==> config.mk <==
export PLATFORM = ihp-sg13g2
export DESIGN_NAME = mem_ctrl
export DESIGN_NICKNAME = d
export VERILOG_FILES = /design/src/rtl/mem_ctrl.sv
export SDC_FILE = /design/constraint.sdc
export NUM_CORES = 1
export LEC_CHECK = 0
export ABC_AREA = 1
export BUFFER_PORTS_ARGS = -buffer_cell sg13g2_buf_2
export CORE_MARGIN = 17
export CORE_UTILIZATION = 56
export CTS_CLUSTER_DIAMETER = 80
export CTS_CLUSTER_SIZE = 4
export DETAILED_ROUTE_END_ITERATION = 16
export MAX_ROUTING_LAYER = Metal4
export PLACE_DENSITY = 0.83
export SETUP_SLACK_MARGIN = 0.5
export SYNTH_ARGS = -nofsm -noshare
export SYNTH_HDL_FRONTEND = slang
export SYNTH_SLANG_ARGS = --single-unit
==> constraint.sdc <==
create_clock -name clk_in -period 3 [get_ports clk_in]
set_input_delay 0.15 -clock clk_in [delete_from_list [all_inputs] [get_ports clk_in]]
set_output_delay 0.15 -clock clk_in [all_outputs]
set_load 0.01 [all_outputs]
==> src/rtl/mem_ctrl.sv <==
// mem_ctrl: serialises LSB loads/stores and instruction fetches onto a byte-wide RAM/IO port
module mem_ctrl #(
    parameter int IO_SEL_HI   = 17,
    parameter int FETCH_BYTES = 4
) (
    input  logic        clk_in,
    input  logic        rst_in,
    input  logic        rdy_in,
    input  logic        go_work,
    input  logic        l_or_s,
    input  logic [2:0]  width,
    input  logic [31:0] address,
    input  logic [31:0] value_store,
    output logic        received,
    output logic        has_result,
    output logic [31:0] value_load,
    input  logic        if_req,
    input  logic [31:0] if_addr,
    output logic        if_ready,
    output logic [31:0] if_inst,
    input  logic        clear_in,
    input  logic [7:0]  mem_din,
    output logic [7:0]  mem_dout,
    output logic [31:0] mem_a,
    output logic        mem_wr,
    input  logic        io_buffer_full
);

    typedef enum logic [1:0] {IDLE, LOAD, STORE, FETCH} state_t;

    state_t      state_q, state_d;
    logic [2:0]  cnt_q, cnt_d, cnt_n;
    logic [2:0]  wid_q, wid_d;
    logic [31:0] base_q, base_d;
    logic [31:0] sdata_q, sdata_d;
    logic [31:0] asm_q, asm_d;
    logic        received_q, received_d;
    logic        has_result_q, has_result_d;
    logic        if_ready_q, if_ready_d;
    logic [31:0] value_load_q, value_load_d;
    logic [31:0] if_inst_q, if_inst_d;
    logic [31:0] mem_a_q, mem_a_d;
    logic [7:0]  mem_dout_q, mem_dout_d;
    logic        mem_wr_q, mem_wr_d;
    logic        frz_q, frz_d;
    logic [7:0]  din_sv_q, din_sv_d;
    logic [7:0]  din;
    logic        io_blk;

    // The RAM keeps reading while frozen, so after a freeze mem_din reflects the
    // held address rather than the previous one; replay the byte seen when the freeze began.
    assign din    = frz_q ? din_sv_q : mem_din;
    assign io_blk = (base_q[IO_SEL_HI:IO_SEL_HI-1] == 2'b11) && io_buffer_full;
    assign cnt_n  = cnt_q + 3'd1;

    assign received   = received_q;
    assign has_result = has_result_q;
    assign value_load = value_load_q;
    assign if_ready   = if_ready_q;
    assign if_inst    = if_inst_q;
    assign mem_a      = mem_a_q;
    assign mem_dout   = mem_dout_q;
    assign mem_wr     = mem_wr_q && rdy_in && !io_blk;

    // Next-state: arbitration in IDLE, byte sequencing in LOAD/FETCH/STORE; everything holds while frozen
    always_comb begin
        state_d      = state_q;
        cnt_d        = cnt_q;
        wid_d        = wid_q;
        base_d       = base_q;
        sdata_d      = sdata_q;
        asm_d        = asm_q;
        received_d   = received_q;
        has_result_d = has_result_q;
        if_ready_d   = if_ready_q;
        value_load_d = value_load_q;
        if_inst_d    = if_inst_q;
        mem_a_d      = mem_a_q;
        mem_dout_d   = mem_dout_q;
        mem_wr_d     = mem_wr_q;
        frz_d        = !rdy_in;
        din_sv_d     = din;
        if (rdy_in) begin
            received_d   = 1'b0;
            has_result_d = 1'b0;
            if_ready_d   = 1'b0;
            case (state_q)
                IDLE: begin
                    if (go_work) begin
                        state_d    = l_or_s ? STORE : LOAD;
                        cnt_d      = 3'd0;
                        wid_d      = width;
                        base_d     = address;
                        sdata_d    = value_store;
                        asm_d      = 32'd0;
                        received_d = 1'b1;
                        mem_a_d    = address;
                        mem_dout_d = value_store[7:0];
                        mem_wr_d   = l_or_s;
                    end else if (if_req && !clear_in) begin
                        state_d = FETCH;
                        cnt_d   = 3'd0;
                        wid_d   = 3'(FETCH_BYTES);
                        base_d  = if_addr;
                        asm_d   = 32'd0;
                        mem_a_d = if_addr;
                    end
                end
                LOAD, FETCH: begin
                    if (state_q == FETCH && clear_in) begin
                        state_d = IDLE;
                    end else begin
                        // byte k arrives one cycle after its address, i.e. while cnt == k+1
                        for (int i = 0; i < 4; i++)
                            if (cnt_q == 3'(i + 1)) asm_d[8*i +: 8] = din;
                        if (cnt_q == wid_q) begin
                            state_d = IDLE;
                            if (state_q == LOAD) begin
                                has_result_d = 1'b1;
                                value_load_d = asm_d;
                            end else begin
                                if_ready_d = 1'b1;
                                if_inst_d  = asm_d;
                            end
                        end else begin
                            cnt_d = cnt_n;
                            // hold the last address in the final sampling cycle to avoid a stray IO read
                            if (cnt_n < wid_q) mem_a_d = base_q + 32'(cnt_n);
                        end
                    end
                end
                STORE: begin
                    if (!io_blk) begin
                        if (cnt_n == wid_q) begin
                            state_d  = IDLE;
                            mem_wr_d = 1'b0;
                        end else begin
                            cnt_d      = cnt_n;
                            mem_a_d    = base_q + 32'(cnt_n);
                            mem_dout_d = sdata_q[{cnt_n[1:0], 3'b000} +: 8];
                        end
                    end
                end
                default: state_d = IDLE;
            endcase
        end
    end

    // State and registered outputs; asynchronous active-low reset abandons any access
    always_ff @(posedge clk_in or negedge rst_in) begin
        if (!rst_in) begin
            state_q      <= IDLE;
            cnt_q        <= 3'd0;
            wid_q        <= 3'd0;
            base_q       <= 32'd0;
            sdata_q      <= 32'd0;
            asm_q        <= 32'd0;
            received_q   <= 1'b0;
            has_result_q <= 1'b0;
            if_ready_q   <= 1'b0;
            value_load_q <= 32'd0;
            if_inst_q    <= 32'd0;
            mem_a_q      <= 32'd0;
            mem_dout_q   <= 8'd0;
            mem_wr_q     <= 1'b0;
            frz_q        <= 1'b0;
            din_sv_q     <= 8'd0;
        end else begin
            state_q      <= state_d;
            cnt_q        <= cnt_d;
            wid_q        <= wid_d;
            base_q       <= base_d;
            sdata_q      <= sdata_d;
            asm_q        <= asm_d;
            received_q   <= received_d;
            has_result_q <= has_result_d;
            if_ready_q   <= if_ready_d;
            value_load_q <= value_load_d;
            if_inst_q    <= if_inst_d;
            mem_a_q      <= mem_a_d;
            mem_dout_q   <= mem_dout_d;
            mem_wr_q     <= mem_wr_d;
            frz_q        <= frz_d;
            din_sv_q     <= din_sv_d;
        end
    end

endmodule

; Yosys cells after proc, flatten, opt, wreduce, memory -nomap -nowiden
; Cells that the tools add are included.
[word_totals]
romBits = 0
ramBits = 0
memories = 0
output_inout_bits = 108
register_bits = 221
wordCells = 116
latchBits = 0
[classes]
shifts = 1
order_cmp = 1
add_sub_neg = 2
n_mul = 0
n_mux = 52
div_mod_pow = 0
bitwise = 2
eq_ne = 19
reduce_logical = 23
[op_table]
columns = op, count
row1 = 2-to-1 mux 32 bit, 10
row2 = one-hot mux 32 bit (3 select lines), 1
row3 = 2-to-1 mux 8 bit, 8
row4 = one-hot mux 32 bit (2 select lines), 1
row5 = adder 32 x 3 -> 32 bit, 1
row6 = variable part select 32 x 6 -> 8 bit, 1
row7 = AND reduction 5 bit, 5
row8 = 2-to-1 mux 3 bit, 8
row9 = one-hot mux 8 bit (2 select lines), 1
row10 = 2-to-1 mux 2 bit, 7
row11 = inequality test 2 bit (second input constant), 7
row12 = 2-to-1 mux 1 bit, 13
row13 = one-hot mux 3 bit (3 select lines), 1
row14 = AND reduction 7 bit, 1
row15 = == test 2 bit (second input constant), 3
row16 = == test 3 x 2 -> 1 bit (second input constant), 2
row17 = == test 3 bit, 2
row18 = inequality test 3 bit (second input constant), 2
row19 = one-hot mux 2 bit (3 select lines), 1
row20 = AND reduction 3 bit, 2
row21 = AND reduction 6 bit, 1
row22 = nonzero test 2 bit, 3
row23 = logical AND 1 bit, 5
row24 = AND reduction 4 bit, 1
row25 = other kinds (10), 13

; Longest topological paths before layout
; Gate-level depths: netlist of run 1.
[logic_depth]
ltp_word = 6
mapped_depth = 19

; Worst setup path after synthesis of run 1
; OpenSTA, ideal clock, no wires.
[synth_timing]
kind = register -> register
from = register cnt_q[0]
to = register mem_a_q[26] (netlist: mem_a[26])
path_stages_with_launch = 17
slack_ps = 930
arrival_time_ps = 1948
setup_time_ps = 122
cell_sequence = dfrbpq_1 -> buf_16 -> xnor2_1 -> nand2_2 -> nand3_1 -> nand2_2 -> nand4_1 -> nor3_2 -> nand4_1 -> nor3_2 -> nand4_1 -> buf_4 -> nor2_2 -> nand2_2 -> nor2b_1 -> o21ai_1 -> nand2_1
[synth_via]
elab_chain_len = 6
elab_cells_between_ends = 15
classes_between = add/sub: 2 / order compare: 1 / eq/ne: 5 / mux: 6 / reduce/logical: 1
[synth_rtl]
columns = element, line
row1 = from (decl), 32  ; logic [2:0] cnt_q, cnt_d, cnt_n;
row2 = from (signal assigned), 170  ; cnt_q <= cnt_d;
row3 = adder 3 x 1 -> 3 bit, 54  ; assign cnt_n = cnt_q + 3'd1;
row4 = adder 32 x 3 -> 32 bit, "128, 139"
row5 = 2-to-1 mux 32 bit, 128  ; if (cnt_n < wid_q) mem_a_d = base_q + 32'(cnt_n);
row6 = 2-to-1 mux 32 bit, 116  ; if (cnt_q == wid_q) begin
row7 = 2-to-1 mux 32 bit, 110  ; if (state_q == FETCH && clear_in) begin
row8 = one-hot mux 32 bit (3 select lines), 87  ; case (state_q)
row9 = to (signal assigned), 180  ; mem_a_q <= mem_a_d;
row10 = to (decl), 42  ; logic [31:0] mem_a_q, mem_a_d;
; Parallel ways exist; a longest one is shown, timed or not. The select of a mux whose other input is x is not followed.
; A chain may end at the register's enable or synchronous reset.

; Final worst setup path of run 1
[layout_timing]
from = register cnt_q[0]
to = register mem_a_q[31] (netlist: mem_a[31])
; The elaborated chain is that of the path after synthesis.

==> results.toml, run 1 <==
[layout]
syn_to_final_growth_pct = 28.72
final_net_count = 1582
layout-drive-gt1-share_pct = 21.13
antennaDiodeCount = 0
fill_cells = 1349

[placed_design]
hpwl_microns = 30840
numPortBuffers = 222
finalWeightedCongestion = 0.7408
pre_cts_slack_ns = 0.1622

[routing]
wl_metal3_microns = 18230
via_count = 8928
drtIter0Drc = 577
wirelength_metal2_microns = 22170
ant_nets = 0
viasPerCell = 6.086
routed_wl_microns = 41840
wl_per_cell_microns = 28.52
drc = 0
wl_metal4_microns = 1440
firstDrtPassIters = 5

[timing]
min_period_ns = 2.322
setup_tns_ns = 0
slew_viol_final = 0
final-hold-violation-count = 0
clock.fmax_ghz = 0.4307
maxSlewHeadroom_pct = 73.31
skew_ns = 0.01249
rsz0062_at_grt = "no"
finalCritPeriodShare_pct = 77.40
worst_slack_ns = 0.6779
worst_pin_slew_ns = 0.6693
setup_viol = 0
drv_fanout = 0

[logic_synthesis]
ys.flop_type = "dfrbpq_1"
synth_area_leaders = "dfrbpq_1 57%, mux2_1 10%, o21ai_1 8.7%"
synth.top_cells.by_count = "221 x dfrbpq_1, 183 x o21ai_1, 161 x nand2_1, 127 x inv_1, 105 x mux2_1"
yosysMostFrequentCell = "dfrbpq_1"
synth-seq-area-share_pct = 56.77
synth_top_cell_area_share_pct = 56.77
synthesis.nets = 1212
ys_warn_count = 1
syn-cell-area_sq_um = 19070
ys_ff_latch = 221
synth_cells = 1097
syn_avg_cell_area_sq_um = 17.38
yosysTopAreaCell = "dfrbpq_1"
yosysUniqueCellTypes = 31

[floorplanning]
taps = 0
initial_utilization_pct = 57.17
die_height_microns = 218.5
core_area_sq_um = 33360
io_pins = 223
die_w_microns = 218.5
die_area_sq_um = 47760
row_count = 48

[worst_setup_path]
r2r-start = "cnt_q[0]"
cp-end-kind = "flip-flop"
crit_fanout = 6
crit_type = "reg -> reg"
crit_arrival_ns = 2.53
reg2reg_to = "mem_a[31]"
startpoint_type = "flip-flop"
r2r_cells = 19
worst_ep_required_time_ns = 3.21
crit_path_start = "cnt_q[0]"
r2r_slack_ns = 0.68

[grt]
grt_start_max_net_pins = 9
grt_pass1_wl_microns = 63860
grt_overflow_total = 0
grt_pass1_vias = 9135
grtUsageTotal_pct = 15.74
antenna_found_initial = 0

[hold_path]
holdPathEnd = "mem_wr_q"
hold_depth = 3
min_path_type = "in -> reg"
min_from = "l_or_s"

[pwr]
p_leak_nw = 772.1
p_per_area_nw_per_um2 = 504.9
peakVddDrop_uv = 5969

[clock_tree]
htreeDepth = 3
clock_sinks = 221
cts_tree = "done"
cts_made_buffers = 65
clk_latency_ns = 0.33
cts_root_buf = "buf_8"
clockBufferDepth = 3
clk_pin_slew_worst_paths_ns = 0.02

[run]
maxCapViolations = 0

[outcome]
status = "finished, final reports clean"
==> sequential cells by signal, indices dropped and copies added, names as in the netlist, 2 cells and up <==
signal      cells
wid_q           3
base_q         32
sdata_q        32
mem_a          32
state_q         2
if_inst        32
asm_q          32
cnt_q           3
mem_dout        8
value_load     32
din_sv_q        8
==> worst max path at each step <==
stage               depth (start not counted)         to
floorplan                                  16  mem_a[26]
global placement                           15  mem_a[26]
detailed placement                         15  mem_a[26]
CTS                                        16  mem_a[23]
global route                               19  mem_a[31]
finish                                     19  mem_a[31]
==> logic make-up after synthesis <==
kind of cell           Yosys count  synth area share [%]
AND/OR/NAND/NOR                299                 12.58
AO/OA/AOI/OAI                  270                 13.18
flip-flops                     221                 56.77
buffers and inverters          190                 6.565
multiplexers                   105                 9.990
XOR/XNOR                        12                0.9134
==> routing by layer <==
metal	GRT usage, %	up-vias	part of all wire (%)
Metal5	-	-	0
Metal4	0.3219	0	3.4
Metal3	17.72	252	44
Metal2	28.61	4111	53
Metal1	-	4565	-
==> per-stage QoR <==
step	power [mW]	util [%]	hold slack [ns]	cells	cell area, sq um
2_1_floorplan	7.322	-	0.2470	1097	19070
3_3_place_gp	8.180	64.01	0.2780	1369	21350
3_5_place_dp	8.283	64.01	0.2781	1369	21350
4_1_cts	12.35	73.04	0.0001714	1453	24360
5_1_grt	12.87	73.60	0.001562	1467	24550
6_report	12.39	73.60	0.02340	1467	24550
==> layout make-up <==
cell class                      count  area, sq um  area share (%)
Sequential cell                   221        10830           44.12
Multi-Input combinational cell    686         7004           28.53
Timing Repair Buffer              364         3241           13.20
Clock buffer                       65         2752           11.21
Inverter                          129        709.4           2.890
Clock inverter                      2        12.70         0.05174
==> what timing repair did <==
item	CTS	global route
setup buffers	4	8
setup endpoints to repair	11	11
resized for setup	0	6
hold buffers	13	6
pin swaps	2	7
endpoints found under the hold margin	13	6
==> power breakdown <==
| group | switching, mW | internal, mW |
|---|---|---|
| Sequential | 0.397 | 5.38 |
| Clock | 1.10 | 2.90 |
| Combinational | 1.55 | 1.06 |
==> cells in the final DEF (no fill, tap or decap), drive strengths merged <==
cell	Yosys	layout
a21o	6	6
inv	129	131
nor3	21	21
xor2	4	4
or2	2	2
dfrbpq	221	221
dlygate4sd3	0	19
a21oi	57	57
buf	61	410
nand2b	27	27
xnor2	8	8
nor2b	2	2
and4	1	1
nand3b	2	2
nand2	169	169
a22oi	24	24
mux2	105	105
nor2	49	49
nor4	2	2
nand3	15	15
and3	1	1
nand4	4	4
o21ai	183	183
and2	4	4
==> worst max-delay path, stage by stage, from the launching register on <==
cell,delay [ns]
dfrbpq_2,0.21
buf_8,0.10
xnor2_1,0.13
buf_1,0.10
nor2_1,0.08
a21oi_1,0.06
nand2_2,0.06
nand4_1,0.17
nor3_2,0.15
nand4_1,0.18
nor3_2,0.20
nand4_1,0.12
buf_2,0.12
buf_2,0.11
nor3_2,0.15
nand2_1,0.07
nand2_1,0.04
nand3_1,0.07
nand2_1,0.05
nand2_1,0.04
(Power assumes the default switching activity.)
==> run 2, diff against run 1 <==
Settings changed: ABC_AREA 1 to 0, CORE_UTILIZATION 56 to 51, PLACE_DENSITY 0.83 to 0.79.
Clock period 3 ns to 1.87 ns, I/O delays scaled along.
==> run 2 against run 1 <==
  * Clock skew down 0.0050 ns
  * Sequential share of layout area decreased by 4.0 points
  * Wire length increased by 8.7%
  * Synthesized area rose by 6.5%
  * Via count grew 1.7%
  * Sequential power grew 68%
  * Register-to-register slack got worse by 0.26 ns
  * Non-clock buffer count is 92 higher
  * Synthesized cell count shrank 9.9%
  * Power is 79% higher
  * Worst setup slack worse by 0.26 ns
  * Utilization shrank 4.5 points
  * Largest cell class unchanged
  * Largest power group unchanged
  * Highest routed layer unchanged
==> results.toml, run 2 <==
[timing]
setup_viol = 0
drv_fanout = 0
final-hold-violation-count = 0
worst_pin_slew_ns = 0.4522
min_period_ns = 1.455
hold_ws_ns = 0.02381
maxSlewHeadroom_pct = 81.96
slew_viol_final = 0
finalCritPeriodShare_pct = 77.81
clock.fmax_ghz = 0.6872
skew_ns = 0.007473
setup_tns_ns = 0
rsz0062_at_grt = "yes"

[clock_tree]
cts_tree = "done"
clockBufferDepth = 3
cts_made_buffers = 65
cts_root_buf = "buf_8"
htreeDepth = 3
clk_pin_slew_worst_paths_ns = 0.02
clock_sinks = 221
clk_latency_ns = 0.32

[layout]
antennaDiodeCount = 0
mostFrequentLayoutCells = "251 x buf_2, 208 x dfrbpq_1, 205 x mux2_1"
syn_to_final_growth_pct = 33.30
final_net_count = 1542
instances_no_fill = 1427
utilization_pct = 69.13
fill_cells = 1623
layout_commonest_cell = "buf_2"
layout-drive-gt1-share_pct = 28.80

[grt]
grt_start_max_net_pins = 9
antenna_found_initial = 0
grt_pass1_wl_microns = 66660
grt_overflow_total = 0
grt_pass1_vias = 9296
grtUsageTotal_pct = 14.38

[worst_setup_path]
crit_arrival_ns = 1.66
crit_path_start = "base_q[17]"
r2r-start = "base_q[17]"
cp_num_buf_inv = 2
crit_type = "reg -> reg"
cpLargestDelayFamily = "simple AND/OR/NAND/NOR gates"
r2r_cells = 8
reg2reg_to = "mem_a[21]"
max_stage_delay_ns = 0.24
worst_path_max_delay_cell = "dfrbpq_2"
worst_ep_required_time_ns = 2.07
r2r_slack_ns = 0.41
startpoint_type = "flip-flop"
path_cells = "nand4_1, buf_2, buf_1, nor4_2, nand4_1, xnor2_1, mux2_1, mux2_1"
cp-end-kind = "flip-flop"
crit_fanout = 6

[placed_design]
post-place-cells = 1265
numPortBuffers = 222
finalWeightedCongestion = 0.7016
hpwl_microns = 31790

[routing]
routed_wl_microns = 45490
viasPerCell = 6.366
firstDrtPassIters = 5
drtIter0Drc = 528
ant_nets = 0
via_count = 9084
wl_per_cell_microns = 31.88
drc = 0

[logic_synthesis]
synth.top_cells.by_count = "221 x dfrbpq_1, 205 x mux2_1, 77 x o21ai_1, 76 x nand2_1, 71 x nor2_1"
yosysUniqueCellTypes = 35
synth-seq-area-share_pct = 53.31
ys.flop_type = "dfrbpq_1"
ys_warn_count = 1
synth_area_leaders = "dfrbpq_1 53%, mux2_1 18%, o21ai_1 3.4%"
synthesis.nets = 1103
synth_top_cell_area_share_pct = 53.31
yosysTopAreaCell = "dfrbpq_1"
synth_cells = 988
yosysMostFrequentCell = "dfrbpq_1"
syn-cell-area_sq_um = 20310
syn_avg_cell_area_sq_um = 20.55
ys_ff_latch = 221

[floorplanning]
io_pins = 223
initial_utilization_pct = 51.86
row_count = 52
die_w_microns = 233.5
taps = 0
core_area_sq_um = 39150
die_area_sq_um = 54540
die_height_microns = 233.5

[hold_path]
holdPathEnd = "state_q[0]"
min_from = "rdy_in"
hold_depth = 3
min_path_type = "in -> reg"

[run]
maxCapViolations = 0

[pwr]
peakVddDrop_uv = 15890
p_per_area_nw_per_um2 = 819.1
p_leak_nw = 1032

[outcome]
status = "finished, final reports clean"
run 2: cell count changes after synthesis, moves of 10 or more:
| cell | before | now |
|---|---|---|
| buf_8 | 0 | 15 |
| nor2b_1 | 2 | 16 |
| buf_1 | 55 | 21 |
| xor2_1 | 4 | 16 |
| nand2_1 | 161 | 76 |
| nor2_1 | 48 | 71 |
| mux2_1 | 105 | 205 |
| a22oi_1 | 24 | 0 |
| nand4_1 | 4 | 29 |
| nand2b_1 | 27 | 6 |
| inv_1 | 127 | 27 |
| o21ai_1 | 183 | 77 |
| buf_2 | 1 | 32 |
| buf_4 | 3 | 13 |
run 2: what timing repair did:
item | 4_1_cts | 5_1_grt
endpoints found under the hold margin | 37 | 0
pin swaps | 19 | 30
hold buffers | 37 | 0
setup buffers | 23 | 35
endpoints found under the setup margin | 125 | 134
gates resized for setup | 73 | 64
run 2: worst max path at each step:
| stage | end | slack [ns] | cells after the start |
|---|---|---|---|
| after CTS | mem_a[21] | 0.47 | 9 |
| after global placement | value_load[30] | 0.26 | 7 |
| after detailed placement | value_load[16] | 0.19 | 7 |
| after global routing | mem_a[21] | 0.32 | 8 |
| after floorplan | mem_a[11] | 0.54 | 9 |
| final | mem_a[21] | 0.41 | 8 |
run 2: metal layers:
layer   wire length, microns  track usage (%)  share of wire [%]
Metal5                     0                -                  0
Metal4                  1777           0.2947                3.9
Metal3                 19040            15.88                 42
Metal2                 24680            26.56                 54
run 2: cell type report:
class	instances	area, sq um	area share [%]
flip-flops and latches	221	10850	40.08
clock inverters	2	12.70	0.04692
clock buffers	65	2752	10.17
inverters	28	156.0	0.5764
repair buffers	456	4990	18.43
multi-input cells	655	8308	30.69
run 2: cells by family after synthesis:
group / count (synthesis) / share of synthesized area (%)
multiplexers: 217 / 20.21
flip-flops: 221 / 53.31
XOR/XNOR: 29 / 2.073
buffers and inverters: 112 / 6.281
AND/OR/NAND/NOR: 269 / 11.62
AO/OA/AOI/OAI: 140 / 6.505
run 2: worst reg2reg max path: stages, from the launching register on:
cell and delay, ns:
dfrbpq_2 0.24, nand4_1 0.16, buf_2 0.16, buf_1 0.09
nor4_2 0.15, nand4_1 0.15, xnor2_1 0.14, mux2_1 0.13
mux2_1 0.11
run 2: power by group:
group | switching (mW) | internal, mW
registers | 0.850 | 8.83
logic | 2.74 | 3.30
clock network | 1.79 | 4.66
total | 5.38 | 16.8
run 2: metrics by stage:
stage | instance area [sq um] | setup WS (ns) | total power [mW]
after floorplan | 20310 | 0.5447 | 13.30
after global placement | 22300 | 0.2575 | 14.48
after detailed placement | 22300 | 0.1861 | 14.63
after CTS | 26200 | 0.4711 | 21.61
after global routing | 27070 | 0.3205 | 23.00
final | 27070 | 0.4149 | 22.17
==> run 3, diff against run 2 <==
Settings changed: ABC_AREA 0 to 1, CORE_UTILIZATION 51 to 50, PLACE_DENSITY 0.79 to 0.78.
Clock period 1.87 ns to 1.2 ns, I/O delays scaled along.
==> run 3 against run 2 <==
  * Clock-buffer cell count is 5 higher
  * The run now ends with negative setup slack unresolved
  * Wire length is 7.8% higher
  * Non-clock buffer count is 132 higher
  * Power is 52% higher
==> results.toml, run 3 (same netlist as run 1, synthesis figures left out) <==
[worst_setup_path]
cp_num_buf_inv = 21
max_stage_delay_ns = 0.22
crit_type = "reg -> reg"
worst_path_max_delay_cell = "dfrbpq_2"
crit_fanout = 5
cp-end-kind = "flip-flop"
cpLargestDelayFamily = "buffers and inverters"
crit_arrival_ns = 2.52
startpoint_type = "flip-flop"
cpMostUsedCell = "buf_1"
worst_ep_required_time_ns = 1.39

[layout]
fill_cells = 1422
layout_commonest_cell = "buf_2"
layout-drive-gt1-share_pct = 32.96
instances_no_fill = 1696
mostFrequentLayoutCells = "277 x buf_2, 215 x dfrbpq_1, 204 x buf_1"
postLayoutCellArea_sq_um = 28110
antennaDiodeCount = 0
utilization_pct = 74.81
syn_to_final_growth_pct = 47.38
register_area_sq_um = 10840
final_net_count = 1806
multiInputGateArea_sq_um = 7448

[timing]
setup_viol = 121
final-hold-violation-count = 0
worst_pin_slew_ns = 0.2869
hold_ws_ns = 0.02284
rsz0062_at_grt = "yes"
slew_viol_final = 0
maxSlewHeadroom_pct = 88.56
clock.fmax_ghz = 0.4287
skew_ns = 0.01367
drv_fanout = 0
min_period_ns = 2.333
worst_slack_ns = -1.133
finalCritPeriodShare_pct = 194.4

[routing]
viasPerCell = 6.025
wl_metal4_microns = 2930
ant_nets = 0
routed_wl_microns = 49050
via_count = 10220
wirelength_metal2_microns = 26280
drtIter0Drc = 756
wl_per_cell_microns = 28.92
firstDrtPassIters = 5
drc = 0
wl_metal3_microns = 19850

[floorplanning]
row_count = 51
die_area_sq_um = 52580
taps = 0
die_height_microns = 229.3
initial_utilization_pct = 50.76
die_w_microns = 229.3
core_area_sq_um = 37570
io_pins = 223

[hold_path]
min_path_type = "in -> reg"

[grt]
antenna_found_initial = 0
grt_overflow_total = 0
grtUsageTotal_pct = 16.13
grt_pass1_vias = 10030
grt_start_max_net_pins = 9
grt_pass1_wl_microns = 71640

[placed_design]
finalWeightedCongestion = 0.6998
place_area_sq_um = 23220
hpwl_microns = 33250
pre_cts_slack_ns = -0.8984
post-place-cells = 1502
numPortBuffers = 222

[clock_tree]
htreeDepth = 3
clockBufferDepth = 3
cts_tree = "done"
clk_latency_ns = 0.33
clock_sinks = 221
cts_root_buf = "buf_8"
clk_pin_slew_worst_paths_ns = 0.02
cts_made_buffers = 65

[pwr]
p_leak_nw = 889.2
p_per_area_nw_per_um2 = 1199
peakVddDrop_uv = 19940

[outcome]
violations = "negative setup slack"
status = "complete, but fails checks"

[run]
maxCapViolations = 0
run 3: metal layers:
metal	vias up	track usage (%)	share of wire, %
Metal5	-	-	0
Metal4	0	0.3154	6.0
Metal3	445	17.00	40
Metal2	4743	30.84	54
Metal1	5030	-	-
run 3: what timing repair did:
item | in CTS | in global routing
resized for setup | 31 | 105
hold buffers | 40 | 0
endpoints found under the hold margin | 44 | 0
pin swaps | 21 | 59
gates cloned | 0 | 0
setup endpoints to repair | 240 | 319
setup buffers | 39 | 43
run 3: final timing paths:
path	from	slack [ns]	end	depth (start not counted)
max	cnt_q[1]	-1.13	mem_a[2]	28
min	address[6]	0.02	base_q[6]	3
max reg2reg	cnt_q[1]	-1.13	mem_a[2]	28
min reg2reg	sdata_q[5]	0.29	sdata_q[5]	2
max in group asynchronous	rst_in	0.68	asm_q[23]	4
min in group asynchronous	rst_in	0.08	value_load[26]	2
run 3: stage by stage:
stage / total power [mW] / setup TNS (ns)
4_1_cts: 32.65 / -36.76
3_3_place_gp: 21.76 / -31.19
6_report: 33.69 / -42.69
3_5_place_dp: 22.08 / -37.99
2_1_floorplan: 19.27 / -15.37
5_1_grt: 34.97 / -58.23
run 3: area by class of cell:
cell class	instances	share of cell area, %
Clock buffer	70	9.922
Timing Repair Buffer	588	22.22
Sequential cell	221	38.56
Multi-Input combinational cell	686	26.50
Clock inverter	2	0.04519
Inverter	129	2.756
run 3: tightest hold or removal path, cell delays in order:
cell     delay (ns)
buf_2          0.06
o21ai_1        0.13
o21ai_1        0.07
run 3: power breakdown:
group | switching, mW | internal [mW] | total, mW
Combinational | 4.84 | 4.28 | 9.12
Clock | 2.84 | 7.31 | 10.1
Sequential | 0.973 | 13.5 | 14.4
